### config.mk
export PLATFORM = asap7
export DESIGN_NAME = prog_loader
export DESIGN_NICKNAME = d
export VERILOG_FILES = /design/src/rtl/prog_loader.sv
export SDC_FILE = /design/constraint.sdc
export NUM_CORES = 1
export LEC_CHECK = 0
export BUFFER_PORTS_ARGS = -buffer_cell BUFx2_ASAP7_75t_R
export CAP_MARGIN = 20
export CORE_MARGIN = 1.2
export CORE_UTILIZATION = 52
export CORNER = TC
export DETAILED_ROUTE_END_ITERATION = 12
export GPL_ROUTABILITY_DRIVEN = 0
export PLACE_DENSITY = 0.74
export SYNTH_ARGS = -nofsm -noshare
export SYNTH_HDL_FRONTEND = slang
export SYNTH_SLANG_ARGS = --single-unit
### constraint.sdc
# times in ps, capacitances in fF
create_clock -name clk -period 860 [get_ports clk]
set_input_delay 0 -clock clk [delete_from_list [all_inputs] [get_ports clk]]
set_output_delay 0 -clock clk [all_outputs]
set_load 0.5 [all_outputs]
### src/rtl/prog_loader.sv
// ---------------------------------------------------------------------------
// prog_loader
//
// Bootloader for the toy CPU. It takes a framed byte stream over a
// valid/ready handshake and turns it into 16-bit instruction words, which it
// writes into the CPU's code memory. The CPU is held in reset until a load
// finishes with a matching checksum.
//
// Frame on the wire: LEN (N words), then 2N data bytes with the high byte of
// each word first, then CHK. CHK is the mod-256 sum of the data bytes only.
//
// Ports
//   clk           system clock; all state changes happen on the rising edge
//   rst_n         synchronous active-low reset
//   start         one-cycle load request; honoured in IDLE, DONE and ERR
//   in_data       incoming byte
//   in_valid      in_data holds a valid byte
//   in_ready      loader accepts a byte this cycle (depends on state only)
//   prog_addr     code memory write address
//   prog_data     code memory write data (first byte of the pair in [15:8])
//   prog_we       one-cycle code memory write strobe
//   cpu_reset     active-high reset to the CPU; low only in DONE
//   load_done     last load completed with a good checksum
//   load_err      last load aborted (bad length or checksum mismatch)
//   words_loaded  number of words written in the current or last load
// ---------------------------------------------------------------------------
module prog_loader #(
    parameter int ADDR_W = 6,
    parameter int DEPTH  = 64,
    parameter int DATA_W = 16
) (
    input  logic              clk,
    input  logic              rst_n,
    input  logic              start,
    input  logic [7:0]        in_data,
    input  logic              in_valid,
    output logic              in_ready,
    output logic [ADDR_W-1:0] prog_addr,
    output logic [DATA_W-1:0] prog_data,
    output logic              prog_we,
    output logic              cpu_reset,
    output logic              load_done,
    output logic              load_err,
    output logic [ADDR_W:0]   words_loaded
);

    localparam int         LEN_W   = ADDR_W + 1;
    localparam logic [8:0] MAX_LEN = 9'(DEPTH);

    typedef enum logic [2:0] {
        S_IDLE,
        S_LEN,
        S_HI,
        S_LO,
        S_WRITE,
        S_CHK,
        S_DONE,
        S_ERR
    } state_t;

    state_t              state_q, state_d;
    logic [ADDR_W-1:0]   index_q, index_d;
    logic [LEN_W-1:0]    len_q, len_d;
    logic [7:0]          sum_q, sum_d;
    logic [ADDR_W-1:0]   addr_q, addr_d;
    logic [DATA_W-1:0]   data_q, data_d;
    logic                we_q, we_d;
    logic                ready_q, ready_d;
    logic                cpuRst_q, cpuRst_d;
    logic                done_q, done_d;
    logic                err_q, err_d;
    logic [LEN_W-1:0]    words_q, words_d;

    logic                accept;
    logic                lenOk;
    logic                lastWord;

    // A byte moves only when the registered ready meets valid, so ready can
    // never combinationally follow in_valid.
    assign accept   = in_valid & ready_q;
    assign lenOk    = (in_data != 8'd0) && ({1'b0, in_data} <= MAX_LEN);
    assign lastWord = ({1'b0, index_q} == (len_q - LEN_W'(1)));

    // Next-state and datapath updates. Every output is registered: the flag
    // outputs are decoded from the next state so they line up with the state
    // register, and the write strobe is raised on the edge that enters WRITE
    // so it is high for exactly the WRITE cycle.
    always_comb begin
        state_d = state_q;
        index_d = index_q;
        len_d   = len_q;
        sum_d   = sum_q;
        addr_d  = addr_q;
        data_d  = data_q;
        we_d    = 1'b0;
        words_d = words_q;

        case (state_q)
            S_IDLE, S_DONE, S_ERR: begin
                if (start) begin
                    state_d = S_LEN;
                    index_d = '0;
                    sum_d   = 8'd0;
                    words_d = '0;
                end
            end
            S_LEN: begin
                if (accept) begin
                    if (lenOk) begin
                        len_d   = LEN_W'(in_data);
                        state_d = S_HI;
                    end else begin
                        state_d = S_ERR;
                    end
                end
            end
            S_HI: begin
                if (accept) begin
                    data_d[DATA_W-1:8] = in_data;
                    sum_d              = sum_q + in_data;
                    state_d            = S_LO;
                end
            end
            S_LO: begin
                if (accept) begin
                    data_d[7:0] = in_data;
                    sum_d       = sum_q + in_data;
                    addr_d      = index_q;
                    we_d        = 1'b1;
                    words_d     = words_q + LEN_W'(1);
                    state_d     = S_WRITE;
                end
            end
            S_WRITE: begin
                // Length is capped at DEPTH, so the index stops at DEPTH-1
                // and the address can never wrap.
                if (lastWord) begin
                    state_d = S_CHK;
                end else begin
                    index_d = index_q + ADDR_W'(1);
                    state_d = S_HI;
                end
            end
            S_CHK: begin
                if (accept) begin
                    state_d = (in_data == sum_q) ? S_DONE : S_ERR;
                end
            end
            default: begin
                state_d = S_IDLE;
            end
        endcase

        ready_d  = (state_d == S_LEN) || (state_d == S_HI) ||
                   (state_d == S_LO)  || (state_d == S_CHK);
        cpuRst_d = (state_d != S_DONE);
        done_d   = (state_d == S_DONE);
        err_d    = (state_d == S_ERR);
    end

    // State register with synchronous active-low reset. Reset beats every
    // other event, including a byte transfer or a start on the same edge.
    always_ff @(posedge clk) begin
        if (!rst_n) begin
            state_q  <= S_IDLE;
            index_q  <= '0;
            len_q    <= '0;
            sum_q    <= 8'd0;
            addr_q   <= '0;
            data_q   <= '0;
            we_q     <= 1'b0;
            ready_q  <= 1'b0;
            cpuRst_q <= 1'b1;
            done_q   <= 1'b0;
            err_q    <= 1'b0;
            words_q  <= '0;
        end else begin
            state_q  <= state_d;
            index_q  <= index_d;
            len_q    <= len_d;
            sum_q    <= sum_d;
            addr_q   <= addr_d;
            data_q   <= data_d;
            we_q     <= we_d;
            ready_q  <= ready_d;
            cpuRst_q <= cpuRst_d;
            done_q   <= done_d;
            err_q    <= err_d;
            words_q  <= words_d;
        end
    end

    assign in_ready     = ready_q;
    assign prog_addr    = addr_q;
    assign prog_data    = data_q;
    assign prog_we      = we_q;
    assign cpu_reset    = cpuRst_q;
    assign load_done    = done_q;
    assign load_err     = err_q;
    assign words_loaded = words_q;

endmodule
### asap7_excerpts/config.mk
# Some lines of asap7/config.mk
# A value set with ?= is a default, which the design's own settings replace.
export DONT_USE_CELLS          = *x1p*_ASAP7* *xp*_ASAP7*
export DONT_USE_CELLS          += SDF* ICG*
export IO_PLACER_H             ?= M4
export IO_PLACER_V             ?= M5
export MIN_ROUTING_LAYER       ?= M2
export MIN_CLK_ROUTING_LAYER   ?= M4
export MAX_ROUTING_LAYER       ?= M7
### asap7_excerpts/tech.lef
# Some lines of asap7/lef/asap7_tech_1x_201209.lef
LAYER M1
  TYPE ROUTING ;
  DIRECTION VERTICAL ;
  PITCH 0.036 ;
  WIDTH 0.018 ;
END M1
LAYER M2
  TYPE ROUTING ;
  DIRECTION HORIZONTAL ;
  WIDTH 0.018 ;
  PITCH 0.045 0.036 ;
END M2
LAYER M3
  TYPE ROUTING ;
  DIRECTION VERTICAL ;
  PITCH 0.036 ;
  WIDTH 0.018 ;
END M3
LAYER M4
  TYPE ROUTING ;
  DIRECTION HORIZONTAL ;
  PITCH 0.048 ;
  WIDTH 0.024 ;
END M4
LAYER M5
  TYPE ROUTING ;
  DIRECTION VERTICAL ;
  PITCH 0.048 ;
  WIDTH 0.024 ;
END M5
LAYER M6
  TYPE ROUTING ;
  DIRECTION HORIZONTAL ;
  PITCH 0.064 ;
  WIDTH 0.032 ;
END M6
LAYER M7
  TYPE ROUTING ;
  DIRECTION VERTICAL ;
  PITCH 0.064 ;
  WIDTH 0.032 ;
  TYPE ROUTING ;
  DIRECTION VERTICAL ;
END M7
# Some lines of asap7/lef/asap7sc7p5t_28_R_1x_220121a.lef
SITE asap7sc7p5t
  CLASS CORE ;
  SIZE 0.054 BY 0.270 ;
END asap7sc7p5t
### asap7_excerpts/setRC.tcl
# Some lines of asap7/setRC.tcl
# kohm/um and fF/um, for estimates until the routed wires are extracted.
set_layer_rc -layer M2 -resistance 4.62311E-02 -capacitance 1.84542E-01
set_layer_rc -layer M3 -resistance 3.63251E-02 -capacitance 1.53955E-01
set_layer_rc -layer M4 -resistance 2.03083E-02 -capacitance 1.89434E-01
set_layer_rc -layer M5 -resistance 1.93005E-02 -capacitance 1.71593E-01
set_layer_rc -layer M6 -resistance 1.18619E-02 -capacitance 1.76146E-01
set_layer_rc -layer M7 -resistance 1.25311E-02 -capacitance 1.47030E-01
set_wire_rc -signal -resistance 3.23151E-02 -capacitance 1.73323E-01
set_wire_rc -clock -resistance 5.13971E-02 -capacitance 1.44549E-01
### asap7_excerpts/cells.lib
/* Excerpt of the cell library that the flow read, with its values unchanged. Cells: for some kinds
   of gate, the type with the most instances after synthesis (run 1). It also covers part of the
   worst setup path after synthesis (run 1). Delay tables are given for some arcs of that path.
   Where several tables fit an arc's edges, the slowest sets its delay; tables that set no delay on
   this path are left out. The other tables are samples, cut to their first index points. Units and
   nominal conditions, the same in each file, are given once. Everything else is left out. */
/* asap7/lib/NLDM/asap7sc7p5t_INVBUF_RVT_TT_nldm_220122.lib.gz */
library (asap7sc7p5t_INVBUF_RVT_TT_nldm_211120) {
  delay_model : table_lookup;
  capacitive_load_unit (1,ff);
  leakage_power_unit : "1pW";
  time_unit : "1ps";
  voltage_unit : "1V";
  nom_temperature : 25;
  nom_voltage : 0.7;
  operating_conditions (PVT_0P7V_25C) {
    process : 1;
    temperature : 25;
    voltage : 0.7;
  }
  cell (INVx1_ASAP7_75t_R) {
    area : 0.04374;
    leakage_power () {
      value : 51.1588;
    }
    pin (Y) {
      direction : output;
      function : "!A";
    }
    pin (A) {
      direction : input;
      capacitance : 0.619928;
    }
  }
}
/* asap7/lib/NLDM/asap7sc7p5t_OA_RVT_TT_nldm_211120.lib.gz */
library (asap7sc7p5t_OA_RVT_TT_nldm_211120) {
  lu_table_template (delay_template_7x7_x1) {
    variable_1 : input_net_transition;
    variable_2 : total_output_net_capacitance;
  }
  power_lut_template (power_template_7x7_x1) {
    variable_1 : input_transition_time;
    variable_2 : total_output_net_capacitance;
  }
  cell (OA211x2_ASAP7_75t_R) {
    area : 0.11664;
    leakage_power () {
      value : 158.446;
    }
    pin (Y) {
      direction : output;
      function : "(A1 * B * C) + (A2 * B * C)";
      internal_power () {
        related_pin : "C";
        when : "(!A1 * A2 * B)";
        rise_power (power_template_7x7_x1) {
          index_1 ("5, 10");
          index_2 ("1.44, 2.88");
          values ( \
            "0.182451, 0.188444", \
            "0.18054, 0.186668" \
          );
        }
      }
    }
    pin (A1) {
      direction : input;
      capacitance : 0.488092;
    }
    pin (A2) {
      direction : input;
      capacitance : 0.516908;
    }
    pin (B) {
      direction : input;
      capacitance : 0.393812;
    }
    pin (C) {
      direction : input;
      capacitance : 0.404454;
    }
  }
  cell (OA21x2_ASAP7_75t_R) {
    area : 0.10206;
    pin (Y) {
      direction : output;
      function : "(A1 * B) + (A2 * B)";
      timing () {
        related_pin : "A1";
        timing_sense : positive_unate;
        timing_type : combinational;
        cell_rise (delay_template_7x7_x1) {
          index_1 ("5, 10, 20, 40, 80, 160, 320");
          index_2 ("1.44, 2.88, 5.76, 11.52, 23.04, 46.08, 92.16");
          values ( \
            "21.0349, 24.7127, 31.0961, 42.888, 65.8592, 111.526, 202.702", \
            "22.5516, 26.2269, 32.6024, 44.4034, 67.3865, 113.053, 204.213", \
            "25.8528, 29.4723, 35.859, 47.6353, 70.6087, 116.278, 207.46", \
            "31.4207, 35.1185, 41.488, 53.3278, 76.3307, 122.024, 213.208", \
            "39.0918, 42.889, 49.3248, 61.2205, 84.3366, 130.022, 221.215", \
            "49.5126, 53.5061, 60.0619, 71.9549, 95.0135, 140.977, 232.102", \
            "62.9081, 67.4055, 74.4146, 86.3333, 109.276, 155.125, 246.276" \
          );
        }
      }
    }
    pin (A1) {
      direction : input;
      capacitance : 0.554684;
    }
    pin (A2) {
      direction : input;
      capacitance : 0.584891;
    }
    pin (B) {
      direction : input;
      capacitance : 0.572654;
    }
  }
}
/* asap7/lib/NLDM/asap7sc7p5t_SEQ_RVT_TT_nldm_220123.lib */
library (asap7sc7p5t_SEQ_RVT_TT_nldm_220123) {
  power_lut_template (passive_power_template_7x1) {
    variable_1 : input_transition_time;
  }
  cell (DFFHQNx1_ASAP7_75t_R) {
    area : 0.2916;
    leakage_power () {
      value : 229.737;
    }
    pin (QN) {
      direction : output;
      function : "IQN";
    }
    pin (CLK) {
      direction : input;
      capacitance : 0.474736;
      internal_power () {
        when : "(!D * !QN)";
        fall_power (passive_power_template_7x1) {
          index_1 ("5, 10");
          values ( \
            "0.573837, 0.570405" \
          );
        }
      }
    }
    pin (D) {
      direction : input;
      capacitance : 0.558822;
    }
    ff (IQN,IQNN) {
      clocked_on : "CLK";
      next_state : "!D";
    }
  }
}
/* asap7/lib/NLDM/asap7sc7p5t_SIMPLE_RVT_TT_nldm_211120.lib.gz */
library (asap7sc7p5t_SIMPLE_RVT_TT_nldm_211120) {
  lu_table_template (delay_template_7x7_x1) {
    variable_1 : input_net_transition;
    variable_2 : total_output_net_capacitance;
  }
  cell (FAx1_ASAP7_75t_R) {
    area : 0.20412;
    pin (CON) {
      direction : output;
      function : "(!A * !B) + (!A * !CI) + (!B * !CI)";
      timing () {
        related_pin : "CI";
        timing_sense : negative_unate;
        timing_type : combinational;
        when : "(!A * B)";
        cell_rise (delay_template_7x7_x1) {
          index_1 ("5, 10, 20, 40, 80, 160, 320");
          index_2 ("0.72, 1.44, 2.88, 5.76, 11.52, 23.04, 46.08");
          values ( \
            "18.5292, 24.3588, 35.7799, 58.4032, 103.493, 193.529, 373.62", \
            "20.0723, 25.8776, 37.3081, 60.1437, 105.255, 195.299, 375.353", \
            "23.0903, 28.9828, 40.3977, 63.193, 108.287, 198.24, 378.392", \
            "29.4827, 35.5839, 47.0042, 69.6555, 114.823, 204.723, 384.704", \
            "38.4409, 46.6601, 60.2238, 83.0802, 127.573, 217.715, 398.184", \
            "50.8361, 61.5532, 79.7082, 108.747, 155.583, 244.996, 424.536", \
            "67.4513, 81.5754, 105.874, 144.815, 205.82, 300.854, 479.231" \
          );
        }
      }
    }
    pin (SN) {
      direction : output;
      function : "(A * B * !CI) + (A * !B * CI) + (!A * B * CI) + (!A * !B * !CI)";
    }
    pin (A) {
      direction : input;
      capacitance : 1.82696;
    }
    pin (B) {
      direction : input;
      capacitance : 1.99671;
    }
    pin (CI) {
      direction : input;
      capacitance : 1.49446;
    }
  }
  cell (NAND2x1_ASAP7_75t_R) {
    area : 0.08748;
    leakage_power () {
      value : 91.2355;
    }
    pin (Y) {
      direction : output;
      function : "(!A) + (!B)";
    }
    pin (A) {
      direction : input;
      capacitance : 0.990183;
    }
    pin (B) {
      direction : input;
      capacitance : 0.990331;
    }
  }
}
### The excerpt's cells in the synthesized netlist (run 1)

Cells by type
* INVx1: count 63, total area 2.756 sq um
* DFFHQNx1: count 58, total area 16.913 sq um
* NAND2x1: count 32, total area 2.799 sq um
* OA211x2: count 31, total area 3.616 sq um
* OA21x2: count 15, total area 1.531 sq um
* FAx1: count 3, total area 0.612 sq um
* types not in the excerpt (35): count 163, total area 17.977 sq um
* total: count 365, total area 46.204 sq um

### Slew, load and delay along the worst setup path after synthesis (run 1)

Ideal clock, no wire load.

* kind: reg2reg
* launch clock arrival: 0.0 ps

Arcs
* DFFHQNx1: timing arc CLK->QN, transitions rise->fall, input slew 0.0 ps, fanout 4, output load 4.03 fF, arc delay 62.2 ps
* OA31x2: timing arc B1->Y, transitions fall->fall, input slew 42.2 ps, fanout 1, output load 1.06 fF, arc delay 38.9 ps
* OA31x2: timing arc A3->Y, transitions fall->fall, input slew 12.6 ps, fanout 2, output load 1.79 fF, arc delay 26.5 ps
* MAJx2: timing arc C->Y, transitions fall->fall, input slew 14.6 ps, fanout 3, output load 2.38 fF, arc delay 32.4 ps
* OA21x2: timing arc A2->Y, transitions fall->fall, input slew 15.9 ps, fanout 1, output load 1.13 fF, arc delay 26.2 ps
* AOI21x1: timing arc B->Y, transitions fall->rise, input slew 10.3 ps, fanout 1, output load 0.62 fF, arc delay 11.5 ps
* INVx1: timing arc A->Y, transitions rise->fall, input slew 14.0 ps, fanout 1, output load 1.49 fF, arc delay 11.6 ps
* FAx1: timing arc CI->CON, transitions fall->rise, input slew 13.4 ps, fanout 1, output load 0.62 fF, arc delay 20.3 ps
* INVx1: timing arc A->Y, transitions rise->fall, input slew 37.3 ps, fanout 1, output load 1.49 fF, arc delay 17.5 ps
* FAx1: timing arc CI->CON, transitions fall->rise, input slew 19.1 ps, fanout 1, output load 0.97 fF, arc delay 24.9 ps
* XOR2x2: timing arc B->Y, transitions rise->fall, input slew 42.1 ps, fanout 2, output load 1.12 fF, arc delay 32.8 ps
* OA21x2: timing arc A2->Y, transitions fall->fall, input slew 11.1 ps, fanout 1, output load 1.01 fF, arc delay 24.4 ps
* NOR2x1: timing arc B->Y, transitions fall->rise, input slew 10.0 ps, fanout 1, output load 0.55 fF, arc delay 9.0 ps
* OA21x2: timing arc A1->Y, transitions rise->rise, input slew 13.1 ps, fanout 1, output load 0.56 fF, arc delay 21.3 ps

* data arrival time: 359.5 ps
* required time: 842.2 ps
* slack: 482.6 ps

==> results of run 1 <==
flip-flops by register name, summed over array words and instances, names as in the netlist:
signal and flops:
load_done 1, prog_data 16, sum_q 8, load_err 1, in_ready 1, prog_addr 6
index_q 6, len_q 7, cpu_reset 1, state_q 3, prog_we 1, words_loaded 7
critical path: stages (launching register included):
cell,delay (ps)
DFFHQNx1_ASAP7_75t_R,79
OA21x2_ASAP7_75t_R,36
OA31x2_ASAP7_75t_R,27
MAJx2_ASAP7_75t_R,34
OA21x2_ASAP7_75t_R,27
AOI21x1_ASAP7_75t_R,12
INVx1_ASAP7_75t_R,12
FAx1_ASAP7_75t_R,21
INVx1_ASAP7_75t_R,18
FAx1_ASAP7_75t_R,26
XOR2x2_ASAP7_75t_R,33
OA21x2_ASAP7_75t_R,25
NOR2x1_ASAP7_75t_R,11
OA21x2_ASAP7_75t_R,22
cells in the mapped netlist (5+ instances only):
cell type             instances  share of area [%]
AO21x1_ASAP7_75t_R           10                1.9
AO32x1_ASAP7_75t_R            5                1.3
OA211x2_ASAP7_75t_R          31                7.8
NAND2x1_ASAP7_75t_R          32                6.1
OAI21x1_ASAP7_75t_R           7                1.8
AND2x2_ASAP7_75t_R           15                2.8
INVx1_ASAP7_75t_R            63                6.0
AND3x1_ASAP7_75t_R           17                3.2
OA21x2_ASAP7_75t_R           15                3.3
XOR2x2_ASAP7_75t_R           12                4.2
OR4x1_ASAP7_75t_R             5                1.1
OR3x1_ASAP7_75t_R            22                4.2
OR2x2_ASAP7_75t_R             5               0.95
DFFHQNx1_ASAP7_75t_R         58                 37
AND4x1_ASAP7_75t_R            5                1.1
XNOR2x2_ASAP7_75t_R           7                2.4
NOR2x1_ASAP7_75t_R            7                1.3
BUFx2_ASAP7_75t_R            11                1.7
power breakdown:
part	internal, mW	leakage (nW)	switching (mW)	total, mW
Combinational	0.0107	35.6	0.0111	0.0218
Sequential	0.0816	12.7	0.00248	0.0840
Clock	0.0494	3.07	0.0312	0.0806
Total	0.142	51.4	0.0448	0.187
metrics by stage:
step	cell area, um2	instances	hold slack, ps	power (mW)	util, %
after floorplan	46.2	365	19.4	0.104	-
after global placement	50.0	462	46.6	0.108	58.3
after detailed placement	50.0	462	46.7	0.108	58.3
after CTS	53.5	495	8.88	0.187	62.4
after global routing	53.5	495	3.60	0.191	62.4
final	53.5	495	9.24	0.187	62.4
layer usage:
| layer | wire length, um | up-vias |
|---|---|---|
| M1 | - | 1339 |
| M2 | 330 | 1737 |
| M3 | 399 | 177 |
| M4 | 75 | 40 |
| M5 | 31 | 0 |
| M6 | 0 | 0 |
| M7 | 0 | - |
how the worst min path moves through the flow:
stage,start,end,slack (ps),cells past startpoint
2_1_floorplan,in_data[1],len_q[1],19,1
3_3_place_gp,in_data[5],prog_data[13],47,2
3_5_place_dp,in_data[5],prog_data[13],47,2
4_1_cts,in_data[1],prog_data[1],9,4
5_1_grt,in_data[1],prog_data[9],4,4
6_report,in_data[3],len_q[3],9,4
kinds of logic (layout without fill, tap and decap cells):
family,count (synthesis),after routing,share of synthesized area (%)
buffers and inverters,81,143,9.44
AOI/OAI and AO/OA,84,84,21.6
adders and majority gates,4,4,1.61
xor gates and xnor gates,21,21,7.35
and+or+nand+nor,117,117,23.4
DFF,58,58,36.6
area by class of cell:
class | count | area, um2 | area share [%]
Clock buffer | 16 | 2.29 | 4.28
Sequential cell | 58 | 16.9 | 31.6
Multi-Input combinational cell | 226 | 24.9 | 46.6
Tap cell | 68 | 1.98 | 3.70
Inverter | 65 | 2.89 | 5.39
Timing Repair Buffer | 62 | 4.52 | 8.44
==> flow_metrics.env, run 1 <==
export IMPL_fp_dieW_um=11.8
export IMPL_max_freq_mhz=2510
export IMPL_netlist_instances=365
export IMPL_period_minus_slack_ps=398
export IMPL_number_of_max_slew_violations_in_the_final_report=0
export IMPL_clk_insertion_delay_late_ps=64
export IMPL_arrival_ps=448
export IMPL_groute_layer_m2_usage_pct=17.2
export IMPL_initial_utilization_pct=53.9
export IMPL_pre_cts_ws_ps=467
export IMPL_synthesis_yosys_warnings=1
export IMPL_ys_flop_type="DFFHQNx1_ASAP7_75t_R"
export IMPL_leakage_nw=51.4
export IMPL_floorplan_die_area_um2=140
export IMPL_setup_tns_ps=0
export IMPL_critical_path_startpoint="sum_q[0]"
export IMPL_cts_root_buf="BUFx2_ASAP7_75t_R"
export IMPL_syn_area_per_cell_um2=0.127
export IMPL_timing_reg2reg_setup_slack_ps=462
export IMPL_regToRegEndpoint="sum_q[7]"
export IMPL_postRouteAntennaNets=0
export IMPL_nNetsFinal=437
export IMPL_timing_slew_headroom_pct=49.9
export IMPL_fill_cells=445
export IMPL_maxcap_violations=0
export IMPL_place_port_buffers=45
export IMPL_synth_net_count=380
export IMPL_cts_resized=0
export IMPL_synth_sequential_area_ratio_pct=36.6
export IMPL_run_status="finished clean"
export IMPL_synth_cell_area_um2=46.2
export IMPL_placeableCoreArea_um2=85.8
export IMPL_routed_via_count=3293
export IMPL_clock_sinks=58
export IMPL_dp_hpwl_um=596
export IMPL_flops_latches_synth=58
export IMPL_setup_slack_ps=462
export IMPL_drive_above_1_share_pct=41.7
export IMPL_rows=34
export IMPL_criticalPathCategory="flip-flop to flip-flop"
export IMPL_drt_pre_antenna_iters=4
export IMPL_grt_util_m4_pct=2.89
export IMPL_rsz_0062_raised_after_global_routing="false"
export IMPL_wl_per_cell_um=1.69
export IMPL_global_route_wire_length_before_repair_mm=1.37
export IMPL_grt_max_degree=53
export IMPL_area_growth_synth_to_finish_pct=15.8
export IMPL_worst_setup_hold_path_clk_slew_ps=33
export IMPL_synth_distinct_cells=41
export IMPL_timing_final_hold_violations=0
export IMPL_grt_pass1_vias=3088
export IMPL_number_of_buffers_created_by_cts=9
export IMPL_boundaryPins=46
export IMPL_crit_path_end_kind="flip-flop"
export IMPL_peakVddDrop_mv=1.20
export IMPL_first_iter_violations=87
export IMPL_die_height_um=11.8
export IMPL_worstPathMaxFanout=6
export IMPL_tritoncts="built"
export IMPL_clock_skew_ps=6.72
export IMPL_worst_ep_required_time_ps=910
export IMPL_finalWirelength_um=837
export IMPL_htree_num_levels=3
export IMPL_timing_critical_path_to="sum_q[7]"
export IMPL_pwr_per_cell_area_mw_per_mm2=3480
export IMPL_setup_viol_count_final=0
export IMPL_global_route_peak_usage_layer="M2"
export IMPL_critical_path_reg2reg_startpoint="sum_q[0]"
export IMPL_min_delay_path_class="input pin to flip-flop"
export IMPL_detail_route_drc_violations=0
export IMPL_worst_pin_slew_ps=160
export IMPL_grt_usage_pct=7.58
export IMPL_cts_hold_repair_buffers=17
export IMPL_globalRouteOverflowTotal=0
export IMPL_global_route_usage_m3_pct=14.3
export IMPL_antennaDiodeCount=0
export IMPL_highest_count_cells_in_the_layout_ignoring_fill_and_taps="BUFx2_ASAP7_75t_R, INVx1_ASAP7_75t_R, DFFHQNx1_ASAP7_75t_R, NAND2x1_ASAP7_75t_R, OA211x2_ASAP7_75t_R"
export IMPL_layout_cells_most_common="BUFx2_ASAP7_75t_R"
export IMPL_vias_per_cell=6.65
export IMPL_critical_path_startpoint_category="flip-flop"
export IMPL_min_period_over_period_pct=46.3
export IMPL_synth_async_reset_ratio_pct=0
export IMPL_postCtsSetupRepairBufs=0
export IMPL_cts_root_to_sink_buffers=2
export IMPL_timing_reg2reg_worst_path_depth=13
No activity file was read; power rests on OpenSTA's default activity.
==> run 2: changes to the inputs <==
Clock period 860 ps to 390 ps, I/O delays scaled along.
==> flow_metrics.env, run 2 (synthesis gave the netlist of run 1 again) <==
export IMPL_run_status="finished clean"
export IMPL_max_freq_mhz=2650
export IMPL_grt_max_degree=53
export IMPL_switching_share_of_total_power_pct=24.9
export IMPL_power_share_combinational_pct=12.6
export IMPL_criticalPathCategory="flip-flop to flip-flop"
export IMPL_crit_path_end_kind="flip-flop"
export IMPL_grt_pass1_vias=3091
export IMPL_vias_per_cell=6.73
export IMPL_pwr_per_cell_area_mw_per_mm2=7460
export IMPL_worst_ep_required_time_ps=440
export IMPL_area_growth_synth_to_finish_pct=16.3
export IMPL_power_sequential_fraction_pct=45.9
export IMPL_min_delay_path_class="input pin to flip-flop"
export IMPL_die_height_um=11.8
export IMPL_routed_via_count=3359
export IMPL_placeableCoreArea_um2=85.8
export IMPL_worstPathMaxFanout=3
export IMPL_total_power_mw=0.401
export IMPL_boundaryPins=46
export IMPL_worst_setup_hold_path_clk_slew_ps=35
export IMPL_rsz_0062_raised_after_global_routing="false"
export IMPL_period_minus_slack_ps=378
export IMPL_setup_tns_ps=0
export IMPL_clock_skew_ps=7.01
export IMPL_min_period_over_period_pct=96.8
export IMPL_drt_pre_antenna_iters=4
export IMPL_drive_above_1_share_pct=42.2
export IMPL_nNetsFinal=441
export IMPL_cts_root_buf="BUFx2_ASAP7_75t_R"
export IMPL_timing_critical_path_depth=13
export IMPL_setup_viol_count_final=0
export IMPL_clk_insertion_delay_late_ps=64
export IMPL_switchingPower_mw=0.0998
export IMPL_wl_per_cell_um=1.72
export IMPL_global_route_wire_length_before_repair_mm=1.41
export IMPL_largest_reg_flops=16
export IMPL_first_iter_violations=126
export IMPL_maxcap_violations=0
export IMPL_critical_path_top_delay_family="compound AO/OA/AOI/OAI gates"
export IMPL_critical_path_reg2reg_startpoint="sum_q[0]"
export IMPL_timing_slew_headroom_pct=51.4
export IMPL_floorplan_die_area_um2=140
export IMPL_crit_top_cell="OA21x2_ASAP7_75t_R"
export IMPL_detail_route_drc_violations=0
export IMPL_fp_dieW_um=11.8
export IMPL_timing_reg2reg_setup_slack_ps=12
export IMPL_critical_path_startpoint_category="flip-flop"
export IMPL_layout_cells_most_common="BUFx2_ASAP7_75t_R"
export IMPL_antennaDiodeCount=0
export IMPL_timing_final_hold_violations=0
export IMPL_clock_power_share_pct=41.6
export IMPL_timing_critical_path_to="sum_q[7]"
export IMPL_tritoncts="built"
export IMPL_timing_reg2reg_worst_path_depth=13
export IMPL_timing_critical_path_slowest_cell_delay_ps=66
export IMPL_arrival_ps=427
export IMPL_grt_usage_pct=7.81
export IMPL_p_int_mw=0.301
export IMPL_regToRegEndpoint="sum_q[7]"
export IMPL_critical_path_slowest_cell="DFFHQNx1_ASAP7_75t_R"
export IMPL_dp_hpwl_um=605
export IMPL_leakage_nw=52.0
export IMPL_critical_path_cell_chain="OA21x2 -> OA31x2 -> MAJx2 -> OA21x2 -> AOI21x1 -> INVx1 -> FAx1 -> INVx1 -> FAx1 -> XOR2x2 -> OA21x2 -> NOR2x1 -> OA21x2"
export IMPL_worst_pin_slew_ps=156
export IMPL_peakVddDrop_mv=2.86
export IMPL_cts_root_to_sink_buffers=2
export IMPL_postRouteAntennaNets=0
export IMPL_place_port_buffers=45
export IMPL_number_of_max_slew_violations_in_the_final_report=0
export IMPL_crit_buf_inv=2
export IMPL_number_of_buffers_created_by_cts=9
export IMPL_clock_sinks=58
export IMPL_postCtsSetupRepairBufs=0
export IMPL_highest_count_cells_in_the_layout_ignoring_fill_and_taps="BUFx2_ASAP7_75t_R, INVx1_ASAP7_75t_R, DFFHQNx1_ASAP7_75t_R, NAND2x1_ASAP7_75t_R, OA211x2_ASAP7_75t_R"
export IMPL_htree_num_levels=3
export IMPL_initial_utilization_pct=53.9
export IMPL_dp_cells=468
export IMPL_critical_path_startpoint="sum_q[0]"
export IMPL_globalRouteOverflowTotal=0
export IMPL_finalWirelength_um=857
export IMPL_final_std_cells_w_o_fill=499
export IMPL_rows=34
==> run 2: power by group through the flow <==
stage | clock network [mW] | logic (mW) | registers [mW]
floorplan | 0 | 0.0394 | 0.191
global placement | 0 | 0.0474 | 0.192
detailed placement | 0 | 0.0477 | 0.192
CTS | 0.167 | 0.0506 | 0.184
global route | 0.174 | 0.0531 | 0.184
finish | 0.167 | 0.0504 | 0.184
==> run 2: worst min path at each step <==
stage / startpoint / to / slack (ps) / cells past startpoint
4_1_cts: in_data[0] / prog_data[8] / 6 / 4
2_1_floorplan: in_data[1] / len_q[1] / 19 / 1
5_1_grt: in_data[0] / prog_data[8] / 3 / 4
3_3_place_gp: in_data[1] / prog_data[9] / 46 / 2
3_5_place_dp: in_data[1] / prog_data[9] / 46 / 2
6_report: rst_n / sum_q[3] / 7 / 2
==> run 2: final cells by class <==
| cell class | instances | area, um2 |
|---|---|---|
| fillers | 473 | 32.0 |
| repair buffers | 66 | 4.90 |
| flip-flops and latches | 58 | 16.9 |
| well taps | 68 | 1.98 |
| clock buffers | 15 | 2.04 |
| inverters | 65 | 2.89 |
| multi-input cells | 226 | 24.9 |
| clock inverters | 1 | 0.0729 |
==> run 2: per-stage QoR <==
stage,setup slack [ps],utilization [%],instance area [um2],hold slack (ps)
after floorplan,12.6,-,46.2,19.4
after global placement,21.4,58.9,50.5,45.7
after detailed placement,17.8,58.9,50.5,46.3
after CTS,12.7,62.6,53.7,6.11
after global routing,0.141,62.6,53.7,2.71
final,12.4,62.6,53.7,7.35
==> run 2: per-layer routing <==
metal	wire length (um)	track usage (%)	vias to the layer above	share of wire [%]
M7	0	0	-	0
M6	0	0	0	0
M5	31	2.39	0	3.6
M4	80	2.72	41	9.3
M3	397	15.0	175	46
M2	347	18.0	1796	40
M1	-	-	1347	-
==> run 2: worst reg2reg max path: stages (launching register included) <==
cell and delay (ps):
DFFHQNx1_ASAP7_75t_R 66, OA21x2_ASAP7_75t_R 31, OA31x2_ASAP7_75t_R 27, MAJx2_ASAP7_75t_R 34, OA21x2_ASAP7_75t_R 27, AOI21x1_ASAP7_75t_R 12, INVx1_ASAP7_75t_R 12, FAx1_ASAP7_75t_R 21
INVx1_ASAP7_75t_R 18, FAx1_ASAP7_75t_R 26, XOR2x2_ASAP7_75t_R 33, OA21x2_ASAP7_75t_R 25, NOR2x1_ASAP7_75t_R 10, OA21x2_ASAP7_75t_R 22
==> run 2: what timing repair did <==
action	in CTS	in global routing
hold endpoints to repair	24	0
hold buffers	15	0
resized for setup	0	0
==> run 3: changes to the inputs <==
Settings changed: BUFFER_PORTS_ARGS -buffer_cell BUFx2_ASAP7_75t_R to unset, DONT_BUFFER_PORTS set to 1, PLACE_DENSITY 0.74 to 0.7, SKIP_LAST_GASP set to 1.
==> flow_metrics.env, run 3 (synthesis gave the netlist of run 1 again) <==
export IMPL_boundaryPins=46
export IMPL_fill_cells=482
export IMPL_regToRegEndpoint="sum_q[7]"
export IMPL_criticalPathCategory="flip-flop to flip-flop"
export IMPL_setup_slack_ps=13.9
export IMPL_final_hold_worst_slack_ps=1.44
export IMPL_grt_usage_pct=8.31
export IMPL_die_height_um=11.8
export IMPL_number_of_max_slew_violations_in_the_final_report=0
export IMPL_place_port_buffers=0
export IMPL_whs_endpoint="in_ready"
export IMPL_htree_num_levels=3
export IMPL_worst_setup_hold_path_clk_slew_ps=35
export IMPL_worst_pin_slew_ps=168
export IMPL_clock_skew_ps=6.02
export IMPL_routed_via_count=3321
export IMPL_area_growth_synth_to_finish_pct=13.4
export IMPL_arrival_ps=429
export IMPL_initial_utilization_pct=53.9
export IMPL_rows=34
export IMPL_antennaDiodeCount=0
export IMPL_clock_sinks=58
export IMPL_cts_root_to_sink_buffers=2
export IMPL_timing_reg2reg_setup_slack_ps=14
export IMPL_timing_slew_headroom_pct=47.5
export IMPL_worst_ep_required_time_ps=443
export IMPL_grt_pass1_vias=3125
export IMPL_period_minus_slack_ps=376
export IMPL_detail_route_drc_violations=0
export IMPL_wl_m4_um=81
export IMPL_pwr_per_cell_area_mw_per_mm2=8400
export IMPL_max_freq_mhz=2660
export IMPL_leakage_nw=49.4
export IMPL_floorplan_die_area_um2=140
export IMPL_wl_per_cell_um=1.95
export IMPL_route_layer_m2_wl_um=363
export IMPL_multi_input_comb_area_um2=24.9
export IMPL_rsz_0062_raised_after_global_routing="true"
export IMPL_layout_area_seq_um2=16.9
export IMPL_global_route_wire_length_before_repair_mm=1.48
export IMPL_fp_dieW_um=11.8
export IMPL_placeableCoreArea_um2=85.8
export IMPL_crit_path_end_kind="flip-flop"
export IMPL_vias_per_cell=7.02
export IMPL_layout_cells_most_common="INVx1_ASAP7_75t_R"
export IMPL_pre_cts_ws_ps=19.5
export IMPL_timing_reg2reg_worst_path_depth=13
export IMPL_postRouteAntennaNets=0
export IMPL_hold_path_startpoint="in_data[6]"
export IMPL_maxcap_violations=0
export IMPL_first_iter_violations=96
export IMPL_run_status="finished clean"
export IMPL_critical_path_reg2reg_startpoint="sum_q[0]"
export IMPL_critical_path_startpoint_category="flip-flop"
export IMPL_setup_viol_count_final=0
export IMPL_dp_hpwl_um=609
export IMPL_tritoncts="built"
export IMPL_cts_resized=0
export IMPL_min_period_over_period_pct=96.4
export IMPL_peakVddDrop_mv=3.17
export IMPL_largest_reg_flops=16
export IMPL_finalWirelength_um=921
export IMPL_drt_pre_antenna_iters=3
export IMPL_timing_final_hold_violations=0
export IMPL_clk_insertion_delay_late_ps=65
export IMPL_min_delay_path_class="input pin to flip-flop"
export IMPL_cts_root_buf="BUFx2_ASAP7_75t_R"
export IMPL_route_m3_wl_um=443
export IMPL_postCtsSetupRepairBufs=0
export IMPL_highest_count_cells_in_the_layout_ignoring_fill_and_taps="INVx1_ASAP7_75t_R, DFFHQNx1_ASAP7_75t_R, BUFx2_ASAP7_75t_R, NAND2x1_ASAP7_75t_R, OA211x2_ASAP7_75t_R"
export IMPL_min_delay_path_depth=5
export IMPL_grt_max_degree=53
export IMPL_drive_above_1_share_pct=38.5
export IMPL_globalRouteOverflowTotal=0
export IMPL_number_of_buffers_created_by_cts=9
export IMPL_worstPathMaxFanout=3
export IMPL_nNetsFinal=415
==> run 3: cell types whose count changed in the layout (fill, tap and decap cells not counted) <==
cell                previous run  this run
BUFx24_ASAP7_75t_R             2         3
INVx3_ASAP7_75t_R              2         1
BUFx2_ASAP7_75t_R             70        44
BUFx4f_ASAP7_75t_R             2         0
BUFx3_ASAP7_75t_R              6         5
INVx5_ASAP7_75t_R              0         1
BUFx10_ASAP7_75t_R             1         3
==> run 3: power by group <==
part,total (mW),switching (mW),internal (mW)
clock network,0.207,0.0747,0.133
logic,0.0492,0.0255,0.0237
registers,0.184,0.00390,0.180
total,0.440,0.104,0.336
==> run 3: worst max path at each step <==
stage              from  endpoint  cells after the start
3_5_place_dp   sum_q[0]  sum_q[7]                     13
5_1_grt        sum_q[0]  sum_q[7]                     13
4_1_cts        sum_q[0]  sum_q[7]                     13
3_3_place_gp   sum_q[0]  sum_q[7]                     13
6_report       sum_q[0]  sum_q[7]                     13
2_1_floorplan  sum_q[1]  sum_q[7]                     13
==> run 3: what timing repair did <==
action / in CTS / in global routing
endpoints found under the hold margin: 58 / 0
hold buffers: 35 / 0
endpoints found under the setup margin: 0 / 1
==> run 3: cell type report <==
type,instances,share of cell area [%]
Clock buffer,15,4.93
Sequential cell,58,32.3
Timing Repair Buffer,40,5.71
Tap cell,68,3.79
Inverter,65,5.51
Multi-Input combinational cell,226,47.6
Clock inverter,1,0.195
==> run 3: per-layer routing <==
layer  global-route usage [%]  part of all wire [%]  vias up
M1                          -                     -     1296
M2                       18.5                    39     1798
M3                       16.4                    48      186
M4                       3.21                   8.8       41
M5                       2.42                   3.6        0
M6                          0                     0        0
M7                          0                     0        -
==> run 3: critical path: stages, from the launching register on <==
cell and delay, ps:
DFFHQNx1_ASAP7_75t_R 66, OA31x2_ASAP7_75t_R 31, OA31x2_ASAP7_75t_R 27, MAJx2_ASAP7_75t_R 33, OA21x2_ASAP7_75t_R 27, AOI21x1_ASAP7_75t_R 12
INVx1_ASAP7_75t_R 12, FAx1_ASAP7_75t_R 21, INVx1_ASAP7_75t_R 18, FAx1_ASAP7_75t_R 27, XOR2x2_ASAP7_75t_R 34, OA21x2_ASAP7_75t_R 25
NOR2x1_ASAP7_75t_R 10, OA21x2_ASAP7_75t_R 22
==> run 3: per-stage QoR <==
step	power [mW]	TNS, ps	cell area, um2	instances	utilization, %
floorplan	0.230	0	46.2	365	-
global placement	0.231	0	47.2	422	55.0
detailed placement	0.231	0	47.2	422	55.0
CTS	0.440	0	52.4	473	61.1
global route	0.449	-0.953	52.4	473	61.1
finish	0.440	0	52.4	473	61.1
